**config.mk**
```make
export PLATFORM = asap7
export DESIGN_NAME = cla_arbiter
export DESIGN_NICKNAME = d
export VERILOG_FILES = /design/src/rtl/cla_arbiter.sv
export SDC_FILE = /design/constraint.sdc
export NUM_CORES = 1
export LEC_CHECK = 0
export BUFFER_PORTS_ARGS = -buffer_cell BUFx2_ASAP7_75t_R
export CAP_MARGIN = 20
export CORE_ASPECT_RATIO = 1.5
export CORE_MARGIN = 1
export CORE_UTILIZATION = 58
export CORNER = BC
export CTS_CLUSTER_SIZE = 30
export DETAILED_ROUTE_END_ITERATION = 16
export PLACE_DENSITY = 0.84
export SYNTH_ARGS = -nofsm -noshare
export SYNTH_HDL_FRONTEND = slang
export SYNTH_HIERARCHICAL = 1
export SYNTH_MINIMUM_KEEP_SIZE = 0
export SYNTH_SLANG_ARGS = --single-unit
```
**constraint.sdc**
```tcl
# times in ps, capacitances in fF
create_clock -name clk -period 440 [get_ports clk]
set_input_delay 22 -clock clk [delete_from_list [all_inputs] [get_ports clk]]
set_output_delay 22 -clock clk [all_outputs]
set_load 1 [all_outputs]
```
**src/rtl/cla_arbiter.sv**
```systemverilog
// cla_arbiter: two-requester round-robin front end for one shared 8-bit
// carry-lookahead adder. It accepts one operand pair at a time, computes the
// sum, and can clamp the sum on signed overflow. It returns the response to
// the owning requester and counts responses that overflowed or underflowed.
//
// Ports:
//   clk, rst_n            clock, asynchronous active-low reset
//   req_valid/req_ready   [1:0] operand handshake, bit i = requester i
//   req_a0/req_b0         requester 0 signed operands
//   req_a1/req_b1         requester 1 signed operands
//   rsp_valid/rsp_ready   [1:0] response handshake, bit i = requester i
//   rsp_sum               registered (optionally saturated) sum
//   rsp_ovf/rsp_uvf       positive / negative signed overflow of the raw sum
//   busy                  high outside IDLE
//   err_cnt/err_clr       saturating error-response count and its sync clear
// Parameter SATURATE: 1 clamps to 0x7F / 0x80 on ovf / uvf.

// 8-bit carry-lookahead adder with no carry-in or carry-out. Every carry is
// formed directly from the generate/propagate terms below it.
module cla_8bit (
    input  logic [7:0] a,
    input  logic [7:0] b,
    output logic [7:0] sum
);
    logic [7:0] g;
    logic [7:0] p;
    logic [7:0] c;

    always_comb begin
        logic term;
        // NOTE: every variable gets a value before any branch or loop, so
        // no path can leave it unassigned and infer a latch.
        g    = a & b;
        p    = a ^ b;
        c    = '0;
        term = 1'b0;
        for (int i = 1; i < 8; i++) begin
            for (int j = 0; j < i; j++) begin
                term = g[j];
                for (int k = j + 1; k < i; k++) begin
                    term = term & p[k];
                end
                c[i] = c[i] | term;
            end
        end
        sum = p ^ c;
    end
endmodule

module cla_arbiter #(
    parameter bit SATURATE = 1'b0
) (
    input  logic       clk,
    input  logic       rst_n,
    input  logic [1:0] req_valid,
    output logic [1:0] req_ready,
    input  logic [7:0] req_a0,
    input  logic [7:0] req_b0,
    input  logic [7:0] req_a1,
    input  logic [7:0] req_b1,
    output logic [1:0] rsp_valid,
    input  logic [1:0] rsp_ready,
    output logic [7:0] rsp_sum,
    output logic       rsp_ovf,
    output logic       rsp_uvf,
    output logic       busy,
    output logic [7:0] err_cnt,
    input  logic       err_clr
);
    typedef enum logic [1:0] {IDLE, CALC, RESP} state_t;

    state_t     state;
    state_t     state_nxt;
    logic       last_grant;
    logic       owner;
    logic [7:0] op_a;
    logic [7:0] op_b;
    logic       gnt_sel;
    logic       accept;
    logic       rsp_done;
    logic [7:0] raw_sum;
    logic       raw_ovf;
    logic       raw_uvf;
    logic [7:0] res_sum;

    // A tie goes to the requester that was not served last; otherwise the
    // single valid requester (bit 1 set means requester 1).
    assign gnt_sel = (req_valid == 2'b11) ? ~last_grant : req_valid[1];

    // Gated by rst_n so req_ready reads 0 while reset is held, whatever
    // req_valid does.
    assign req_ready = (rst_n && state == IDLE && req_valid != 2'b00)
                     ? (gnt_sel ? 2'b10 : 2'b01) : 2'b00;
    assign accept    = |(req_valid & req_ready);
    assign rsp_valid = (state == RESP) ? (owner ? 2'b10 : 2'b01) : 2'b00;
    assign rsp_done  = (state == RESP) && rsp_ready[owner];
    assign busy      = (state != IDLE);

    cla_8bit u_cla (
        .a   (op_a),
        .b   (op_b),
        .sum (raw_sum)
    );

    assign raw_ovf = ~op_a[7] & ~op_b[7] &  raw_sum[7];
    assign raw_uvf =  op_a[7] &  op_b[7] & ~raw_sum[7];

    always_comb begin
        res_sum = raw_sum;
        if (SATURATE && raw_ovf) res_sum = 8'h7F;
        if (SATURATE && raw_uvf) res_sum = 8'h80;
    end

    always_comb begin
        state_nxt = state;
        case (state)
            IDLE:    if (accept)   state_nxt = CALC;
            CALC:                  state_nxt = RESP;
            RESP:    if (rsp_done) state_nxt = IDLE;
            default:               state_nxt = IDLE;
        endcase
    end

    always_ff @(posedge clk or negedge rst_n) begin
        // NOTE: sequential state uses non-blocking assignments so every flop
        // samples pre-edge values regardless of statement order.
        if (!rst_n) state <= IDLE;
        else        state <= state_nxt;
    end

    always_ff @(posedge clk or negedge rst_n) begin
        if (!rst_n) begin
            op_a       <= '0;
            op_b       <= '0;
            owner      <= 1'b0;
            last_grant <= 1'b1;
            rsp_sum    <= '0;
            rsp_ovf    <= 1'b0;
            rsp_uvf    <= 1'b0;
        end else begin
            if (accept) begin
                op_a  <= gnt_sel ? req_a1 : req_a0;
                op_b  <= gnt_sel ? req_b1 : req_b0;
                owner <= gnt_sel;
            end
            if (state == CALC) begin
                rsp_sum <= res_sum;
                rsp_ovf <= raw_ovf;
                rsp_uvf <= raw_uvf;
            end
            if (rsp_done) last_grant <= owner;
        end
    end

    // Clear wins over a simultaneous increment.
    always_ff @(posedge clk or negedge rst_n) begin
        if (!rst_n) begin
            err_cnt <= '0;
        end else if (err_clr) begin
            err_cnt <= '0;
        end else if (rsp_done && (rsp_ovf || rsp_uvf) && err_cnt != 8'hFF) begin
            err_cnt <= err_cnt + 8'd1;
        end
    end
endmodule
```
==> metrics.csv, run 1 <==
stage;metric;value;unit
outcome;status;completed;
critical_path;crit path capture;rsp_uvf;
synthesis;Top FF cell, synth;DFFASRHQNx1;
timing;Clock Skews;3.409;ps
critical_path;worst reg2reg endpoint;rsp_uvf;
die;core area;52.93;sq um
grt;gr ovfl total;0;
synthesis;Post-synth top cells;INVx1 (68), DFFASRHQNx1 (38), OA211x2 (19);
critical_path;Buf/Inv on CP;5;
critical_path;worst path arrival time;336;ps
timing;unrepaired setup endpoints after global routing;false;
synthesis;Yosys warnings;33;
cts;CTS max path bufs;2;
finish;Layout Nets;382;
critical_path;r2r startpoint;op_a[0];
synthesis;synthesized area per cell;0.1327;sq um
critical_path;Worst EP required;465;ps
routing;total number of vias;2169;
grt;Tot GR Track Use;0.08329;
cts;setup bufs post-CTS;0;
power_and_ir_drop;total power;0.6141;mW
die;die height;11.02;microns
finish;post-route core utilization;0.7529;
cts;CTS clk-pin slew, worst paths;23;ps
critical_path;CP Max Fanout;3;
routing;WL per Instance;1.324;microns
synthesis;most common cell in the netlist;INVx1;
finish;fillers;310;
critical_path;Setup CP Type;reg -> reg;
timing;# setup viols final;0;
critical_path;CP most frequent cell;FAx1;
power_and_ir_drop;Gate power share;0.488;
cts;Skew-Pair Late Insertion Delay;38;ps
synthesis;sequential share of the synthesized area;0.4580;
grt;vias in the first global route;2229;
synthesis;Yosys top cell by area;DFFASRHQNx1;
critical_path;Slowest Stage Delay on Critical Path;49;ps
critical_path;Slowest-stage cell, CP;DFFASRHQNx1;
synthesis;Synth top area share;0.4580;
synthesis;Synth async-reset ratio;1.000;
timing;Max transition margin;0.5931;
power_and_ir_drop;sw frac;0.3892;
critical_path;top cell family by delay on the critical path;adder cells;
cts;CTS tree;built;
placement;Placer Congestion;0.5026;
critical_path;CP Launch Type;flop;
routing;routed length on M2;164;microns
grt;first-pass GRT wire length;970;microns
cts;CTS root buf;BUFx2;
routing;wire length on M4;41;microns
power_and_ir_drop;Psw;0.2390;mW
critical_path;crit end category;flop;
power_and_ir_drop;Lkg Pwr;18.47;nW
critical_path;crit path launch;op_a[0];
placement;IO buf count;61;
placement;dpl hpwl;442.6;microns
routing;Detailed Routing Iterations Pass 1;3;
cts;H-tree depth;2;
die;effective utilization at floorplan;0.5942;
job;max-cap violation count;0;
power_and_ir_drop;Internal Power;0.3750;mW
critical_path;Levels on crit path;15;
synthesis;Yosys cell types;28;
synthesis;synthesized area;31.45;sq um
timing;fmax;3213;MHz
die;Die Width;8.012;microns
die;row count;33;
timing;Setup Total Neg Slack;0;ps
die;Die ar.;88.28;sq um
timing;Tcrit/Tclk final;0.7073;
power_and_ir_drop;Clock Power Share;0.137;
die;Ports;62;
critical_path;R2R cell count;15;
power_and_ir_drop;sequential power share;0.375;
finish;# diodes;0;
routing;Remaining DRCs;0;
critical_path;crit-path cells;INVx1 > AND2x2 > FAx1 > INVx1 > FAx1 > INVx1 > FAx1 > INVx1 > FAx1 > INVx1 > FAx1 > FAx1 > XNOR2x1 > OR4x1 > OAI21x1;
cts;Clock Sinks;38;
timing;worst slew pin tran;130.2;ps
power_and_ir_drop;Cell Pwr Density;15410;nW/um^2
routing;Starting DRT DRC Count;47;
grt;pin count of the biggest net entering global routing;40;
synthesis;most area-consuming cells after synthesis;DFFASRHQNx1 (46%), INVx1 (9.5%), OA211x2 (7.0%);
power_and_ir_drop;Peak VDD IR;2608;uV
timing;hold slack;5.133;ps
routing;antenna-violating nets left;0;
finish;fin area;39.85;sq um
timing;Final Hold Viols;0;
placement;placed inst area;38.78;sq um
finish;fraction of layout cells with a size suffix above 1;0.3166;
timing;final-report max-slew violation count;0;
routing;Vias/cell;5.369;
cts;TritonCTS Buffers;5;
routing;routed length on M3;301;microns
critical_path;FF-to-FF setup slack;129;ps
finish;Area Growth Syn to Fin;26.70;%
synthesis;register bit total from synthesis;38;
routing;Total Wirelength;535;microns
hold_path;worst min-delay path class;in -> async;
timing;Final Critical Period;311.2;ps
synthesis;Post-Syn Instances;237;
## what timing repair did
action / 4_1_cts / 5_1_grt
endpoints found under the hold margin: 3 / 0
hold buffers: 3 / 0
resized for setup: 0 / 0
## through the flow
step | instances | worst slack, ps
floorplan | 274 | 144.7
global placement | 393 | 136.5
detailed placement | 393 | 130.3
CTS | 404 | 124.6
global route | 404 | 116.6
finish | 404 | 128.8
## cells by family after synthesis
family	Yosys count	synth area share
xor gates and xnor gates	5	0.02643
other	1	0.001391
DFF	38	0.4580
AOI/OAI and AO/OA	56	0.1984
adders and majority gates	6	0.03894
buffers and inverters	77	0.1182
and+or+nand+nor	54	0.1586
## layer usage
layer,track usage,up-vias,share of wire
M7,0,-,0
M6,0,0,0
M5,0.03551,0,0.052
M4,0.03022,29,0.077
M3,0.1910,121,0.56
M2,0.1482,1127,0.31
M1,-,892,-
## flip-flops by register name, indices dropped and copies added, names as in the netlist
name	flops
rsp_uvf	1
rsp_sum	8
last_grant	1
state	2
op_a	8
err_cnt	8
owner	1
op_b	8
rsp_ovf	1
## worst min path at each step
stage / cells past startpoint / to
finish: 1 / owner
global route: 1 / owner
floorplan: 0 / last_grant
global placement: 2 / err_cnt[7]
CTS: 1 / state[1]
detailed placement: 2 / err_cnt[7]
## cell usage in the layout (no fill, tap or decap), types with 2 or more instances in the layout
cell type / instances
OA21x2: 2
AOI21x1: 18
AND2x2: 8
FAx1: 6
OR3x1: 7
DFFASRHQNx1: 38
AND3x1: 12
BUFx2: 70
OR5x1: 2
XNOR2x2: 2
OA211x2: 19
INVx1: 68
TIEHIx1: 38
AO21x1: 11
NOR2x1: 2
OAI21x1: 4
OR4x1: 2
NAND2x1: 17
XNOR2x1: 2
## area by class of cell
type	instances	area, sq um	share of cell area
Sequential cell	38	14.41	0.3615
Clock buffer	8	0.8456	0.02122
Tap cell	66	1.925	0.04830
Inverter	69	3.062	0.07684
Timing Repair Buffer	64	4.666	0.1171
Tie cell	38	1.662	0.04171
Multi-Input combinational cell	121	13.28	0.3333
## power by group through the flow
stage / combinational, mW / sequential [mW] / clock [mW]
3_5_place_dp: 0.300 / 0.234 / 0
5_1_grt: 0.319 / 0.234 / 0.0897
3_3_place_gp: 0.295 / 0.232 / 0
4_1_cts: 0.302 / 0.230 / 0.0851
6_report: 0.300 / 0.230 / 0.0841
2_1_floorplan: 0.257 / 0.225 / 0
Power figures use the tool's default switching activity.
==> run 2: changes to the inputs <==
Settings changed: CORE_UTILIZATION 58 to 49, PLACE_DENSITY 0.84 to 0.76.
Clock period 440 ps to 250 ps, I/O delays scaled along.
==> metrics.csv, run 2 (synthesis results as in run 1) <==
stage;metric;value;unit;change
outcome;status;finished, violations left;;
outcome;failing checks;setup timing;;
cts;CTS tree;built;;
grt;vias in the first global route;2292;;+2.8%
die;row count;36;;+9.1%
cts;H-tree depth;2;;unchanged
timing;Final Hold Viols;0;;unchanged
hold_path;worst min-delay path class;in -> reg;;
finish;final std cells w/o fill;447;;+11%
routing;WL per Instance;1.226;microns;-7.4%
critical_path;Worst EP required;274;ps;-190 ps
die;Ports;62;;unchanged
placement;DP Worst Slack;-54.54;ps;-184.8 ps
critical_path;crit path capture;rsp_uvf;;
timing;Clock Skews;2.884;ps;-0.5255 ps
cts;Post-CTS Resized;0;;unchanged
routing;Vias/cell;5.181;;-3.5%
grt;gr ovfl total;0;;unchanged
routing;Starting DRT DRC Count;36;;-23%
placement;dpl hpwl;433.7;microns;-2.0%
routing;Remaining DRCs;0;;unchanged
finish;commonest non-fill, non-tap cell in the layout;BUFx2;;
timing;Max transition margin;0.6661;;+0.07291
cts;CTS clk-pin slew, worst paths;23;ps;about the same
critical_path;CP Max Fanout;3;;unchanged
routing;Detailed Routing Iterations Pass 1;3;;unchanged
cts;CTS max path bufs;2;;unchanged
finish;fraction of layout cells with a size suffix above 1;0.3840;;+0.06743
finish;post-route core utilization;0.6778;;-0.07512
timing;Tcrit/Tclk final;1.215;;+0.5075
finish;Area Growth Syn to Fin;35.74;%;
finish;sequential cell area;14.41;sq um;unchanged
grt;first-pass GRT wire length;909;microns;-6.3%
timing;fmax;3293;MHz;+2.5%
cts;TritonCTS Buffers;5;;unchanged
power_and_ir_drop;Lkg Pwr;20.22;nW;+9.5%
timing;hold slack;1.148;ps;-3.985 ps
timing;worst setup margin;-53.70;ps;-182.5 ps
critical_path;CP Launch Type;flop;;
die;core area;62.99;sq um;+19%
critical_path;FF-to-FF setup slack;-54;ps;-182 ps
critical_path;worst path arrival time;328;ps;-8 ps
timing;Final Critical Period;303.7;ps;-7.500 ps
power_and_ir_drop;Cell Pwr Density;25780;nW/um^2;+67%
critical_path;Setup CP Type;reg -> reg;;
finish;multi-input combinational cell area;13.28;sq um;unchanged
critical_path;R2R cell count;15;;unchanged
die;effective utilization at floorplan;0.4993;;-0.09492
finish;fillers;348;;+12%
placement;total placed cells including tap cells;411;;+4.6%
timing;final-report max-slew violation count;0;;unchanged
routing;Total Wirelength;548;microns;+2.4%
routing;total number of vias;2316;;+6.8%
finish;most frequent cells in the layout;BUFx2 (93), INVx1 (68), DFFASRHQNx1 (38), TIEHIx1 (38), OA211x2 (19);;
finish;Layout Nets;420;;+9.9%
die;Die ar.;100.9;sq um;+14%
critical_path;crit end category;flop;;
timing;worst slew pin tran;106.9;ps;-23.33 ps
placement;IO buf count;61;;unchanged
timing;# setup viols final;5;;+5
job;max-cap violation count;0;;unchanged
grt;Tot GR Track Use;0.07049;;-0.01280
die;die height;11.81;microns;+7.2%
critical_path;r2r startpoint;op_b[0];;
grt;pin count of the biggest net entering global routing;39;;-2.5%
timing;unrepaired setup endpoints after global routing;true;;
power_and_ir_drop;Peak VDD IR;5698;uV;+120%
placement;Placer Congestion;0.5350;;+6.4%
cts;CTS root buf;BUFx2;;
cts;Skew-Pair Late Insertion Delay;37;ps;about the same
routing;antenna-violating nets left;0;;unchanged
critical_path;worst reg2reg endpoint;rsp_uvf;;
cts;Clock Sinks;38;;unchanged
finish;# diodes;0;;unchanged
critical_path;crit path launch;op_b[0];;
die;Die Width;8.541;microns;+6.6%
run 2: cell types whose count changed in the layout (fill, tap and decap cells not counted):
cell	delta
BUFx12	-1
BUFx2	+23
BUFx3	+16
BUFx8	-1
run 2: critical path: stages, from the launching register on:
cell	delay [ps]
DFFASRHQNx1	45
INVx1	10
AND2x2	17
FAx1	15
INVx1	12
FAx1	16
INVx1	12
FAx1	16
INVx1	12
FAx1	17
INVx1	12
FAx1	24
FAx1	23
XNOR2x1	24
OR4x1	28
OAI21x1	6
run 2: cell type report:
class                   instances  share of cell area
flip-flops and latches         38              0.3374
multi-input cells             121              0.3111
repair buffers                102              0.1796
inverters                      69             0.07172
well taps                      72             0.04918
tie cells                      38             0.03893
clock buffers                   7             0.01195
run 2: per-layer routing:
layer  wire [microns]  track usage  vias up
M7                  0            0        -
M5                 34      0.03275        2
M1                  -            -      966
M6                  0            0        0
M2                154       0.1191     1191
M3                301       0.1585      123
M4                 58      0.03340       34
run 2: power breakdown:
| group | internal, mW | switching (mW) |
|---|---|---|
| Combinational | 0.305 | 0.301 |
| Sequential | 0.333 | 0.0579 |
| Clock | 0.0372 | 0.0666 |
run 2: per-stage QoR:
stage                     power [mW]  TNS, ps  instance area (sq um)
after floorplan               0.8486   -165.3                  33.07
after global placement        0.9715   -180.2                  40.01
after detailed placement      0.9807   -210.6                  40.01
after CTS                      1.100   -226.6                  42.02
after global routing           1.146   -299.3                  42.69
final                          1.100   -212.4                  42.69
run 2: worst min-delay path by stage:
| stage | startpoint | endpoint | slack (ps) | depth (start not counted) |
|---|---|---|---|---|
| finish | req_a1[2] | op_a[2] | 1 | 4 |
| detailed placement | err_clr | err_cnt[7] | 22 | 2 |
| global placement | err_clr | err_cnt[7] | 22 | 2 |
| CTS | req_b0[5] | op_b[5] | 0.02 | 4 |
| floorplan | rst_n | last_grant | -13 | 0 |
| global route | req_b1[4] | op_b[4] | 0.05 | 4 |
run 2: what timing repair did:
| item | 4_1_cts | 5_1_grt |
|---|---|---|
| setup endpoints to repair | 5 | 6 |
| hold buffers | 17 | 8 |
| pin swaps | 6 | 1 |
| setup buffers | 3 | 1 |
| hold endpoints to repair | 20 | 8 |
==> run 3: changes to the inputs <==
Settings changed: CORE_UTILIZATION 49 to 50, CTS_BUF_LIST set to BUFx4_ASAP7_75t_R, MAX_ROUTING_LAYER set to M5, PLACE_DENSITY 0.76 to 0.77.
==> metrics.csv, run 3 (synthesis results as in run 1) <==
stage;metric;value;unit;change
critical_path;crit end category;flop;;
timing;Setup Total Neg Slack;-207.0;ps;+5.393 ps
routing;Total Wirelength;566;microns;+3.3%
routing;antenna-violating nets left;0;;unchanged
timing;unrepaired setup endpoints after global routing;true;;
die;core area;60.73;sq um;-3.6%
cts;Skew-Pair Late Insertion Delay;40;ps;+4 ps
timing;Max transition margin;0.6679;;+0.001838
finish;fin area;43.55;sq um;+2.0%
timing;fmax;3316;MHz;+0.71%
die;Die Width;8.475;microns;-0.77%
routing;routed length on M2;182;microns;+18%
grt;gr ovfl total;0;;unchanged
routing;Remaining DRCs;0;;unchanged
routing;Vias/cell;5.286;;+2.0%
job;max-cap violation count;0;;unchanged
timing;Tcrit/Tclk final;1.206;;-0.008549
hold_path;worst min-delay path class;in -> reg;;
finish;commonest non-fill, non-tap cell in the layout;BUFx2;;
cts;CTS root buf;BUFx4;;
routing;total number of vias;2405;;+3.8%
power_and_ir_drop;Cell Pwr Density;26270;nW/um^2;+1.9%
cts;CTS tree;built;;
cts;H-tree depth;2;;unchanged
timing;Final Critical Period;301.6;ps;-2.137 ps
critical_path;CP Max Fanout;3;;unchanged
finish;fraction of layout cells with a size suffix above 1;0.4000;;+0.01600
grt;Tot GR Track Use;0.1021;;+0.03157
timing;final-report max-slew violation count;0;;unchanged
routing;routed length on M3;317;microns;+5.3%
die;effective utilization at floorplan;0.5179;;+0.01858
timing;Clock Skews;2.264;ps;-0.6197 ps
power_and_ir_drop;Lkg Pwr;21.03;nW;+4.0%
timing;worst slew pin tran;106.3;ps;-0.5881 ps
power_and_ir_drop;Peak VDD IR;5353;uV;-6.1%
die;Die ar.;99.27;sq um;-1.6%
placement;dpl hpwl;446.7;microns;+3.0%
grt;pin count of the biggest net entering global routing;39;;unchanged
timing;worst setup margin;-51.56;ps;+2.137 ps
finish;final std cells w/o fill;455;;+1.8%
finish;most frequent cells in the layout;BUFx2 (97), INVx1 (68), DFFASRHQNx1 (38), TIEHIx1 (38), OA211x2 (19);;
critical_path;CP Launch Type;flop;;
die;row count;35;;-2.8%
placement;IO buf count;61;;unchanged
finish;# diodes;0;;unchanged
placement;placed inst area;39.95;sq um;-0.15%
timing;# setup viols final;5;;unchanged
power_and_ir_drop;total power;1.144;mW;+4.0%
critical_path;Setup CP Type;reg -> reg;;
timing;Final Hold Viols;0;;unchanged
outcome;status;finished, violations left;;
routing;Starting DRT DRC Count;30;;-17%
critical_path;worst path arrival time;329;ps;about the same
cts;CTS max path bufs;2;;unchanged
cts;TritonCTS Buffers;5;;unchanged
finish;Layout Nets;430;;+2.4%
critical_path;FF-to-FF setup slack;-52;ps;+2 ps
routing;Detailed Routing Iterations Pass 1;3;;unchanged
placement;DP Worst Slack;-53.70;ps;+0.8442 ps
timing;hold slack;0.8556;ps;-0.2925 ps
finish;Area Growth Syn to Fin;38.48;%;
routing;WL per Instance;1.244;microns;+1.5%
placement;Placer Congestion;0.5684;;+6.2%
routing;wire length on M4;40;microns;-31%
placement;total placed cells including tap cells;409;;-0.49%
cts;Clock Sinks;38;;unchanged
die;Ports;62;;unchanged
grt;vias in the first global route;2446;;+6.7%
die;die height;11.71;microns;-0.84%
cts;CTS clk-pin slew, worst paths;15;ps;-7 ps
outcome;failing checks;setup timing;;
grt;first-pass GRT wire length;995;microns;+9.5%
finish;post-route core utilization;0.7172;;+0.03939
critical_path;Worst EP required;277;ps;+3 ps
cts;Post-CTS Resized;0;;unchanged
[run 3: routing by layer]
layer  share of wire  track usage
M6                 0            -
M4             0.071      0.02468
M2              0.32       0.1479
M5             0.046      0.02868
M3              0.56       0.1770
M7                 0            -
[run 3: layout make-up]
| cell class | count | area [sq um] |
|---|---|---|
| Timing Repair Buffer | 112 | 8.384 |
| Clock buffer | 7 | 0.7144 |
| Tie cell | 38 | 1.662 |
| Sequential cell | 38 | 14.41 |
| Inverter | 69 | 3.062 |
| Multi-Input combinational cell | 121 | 13.28 |
| Fill cell | 324 | 17.18 |
| Tap cell | 70 | 2.041 |
[run 3: path summary, 6_finish.rpt]
| kind | cells after the start | to | from |
|---|---|---|---|
| setup / recovery | 15 | rsp_uvf | op_a[0] |
| hold / removal | 3 | last_grant | rsp_ready[1] |
| setup reg to reg | 15 | rsp_uvf | op_a[0] |
| hold reg to reg | 1 | op_b[5] | op_b[5] |
| max in group asynchronous | 3 | last_grant | rst_n |
| min in group asynchronous | 3 | err_cnt[6] | rst_n |
[run 3: where the power goes]
group | total [mW] | internal (mW) | switching [mW]
Clock | 0.135 | 0.0668 | 0.0681
Sequential | 0.392 | 0.334 | 0.0583
Combinational | 0.617 | 0.311 | 0.306
Total | 1.14 | 0.712 | 0.432
[run 3: worst max-delay path: stages, from the launching register on]
cell and delay, ps:
DFFASRHQNx1 44, INVx1 9, AND2x2 18, FAx1 14, INVx1 12, FAx1 16, INVx1 12, FAx1 16
INVx1 12, FAx1 16, INVx1 12, FAx1 23, FAx1 25, XNOR2x1 23, OR4x1 28, OAI21x1 6
[run 3: repair_timing]
action,CTS,global route
endpoints found under the setup margin,5,5
hold buffers,34,2
setup buffers,2,1
pin swaps,4,3
hold endpoints to repair,37,2
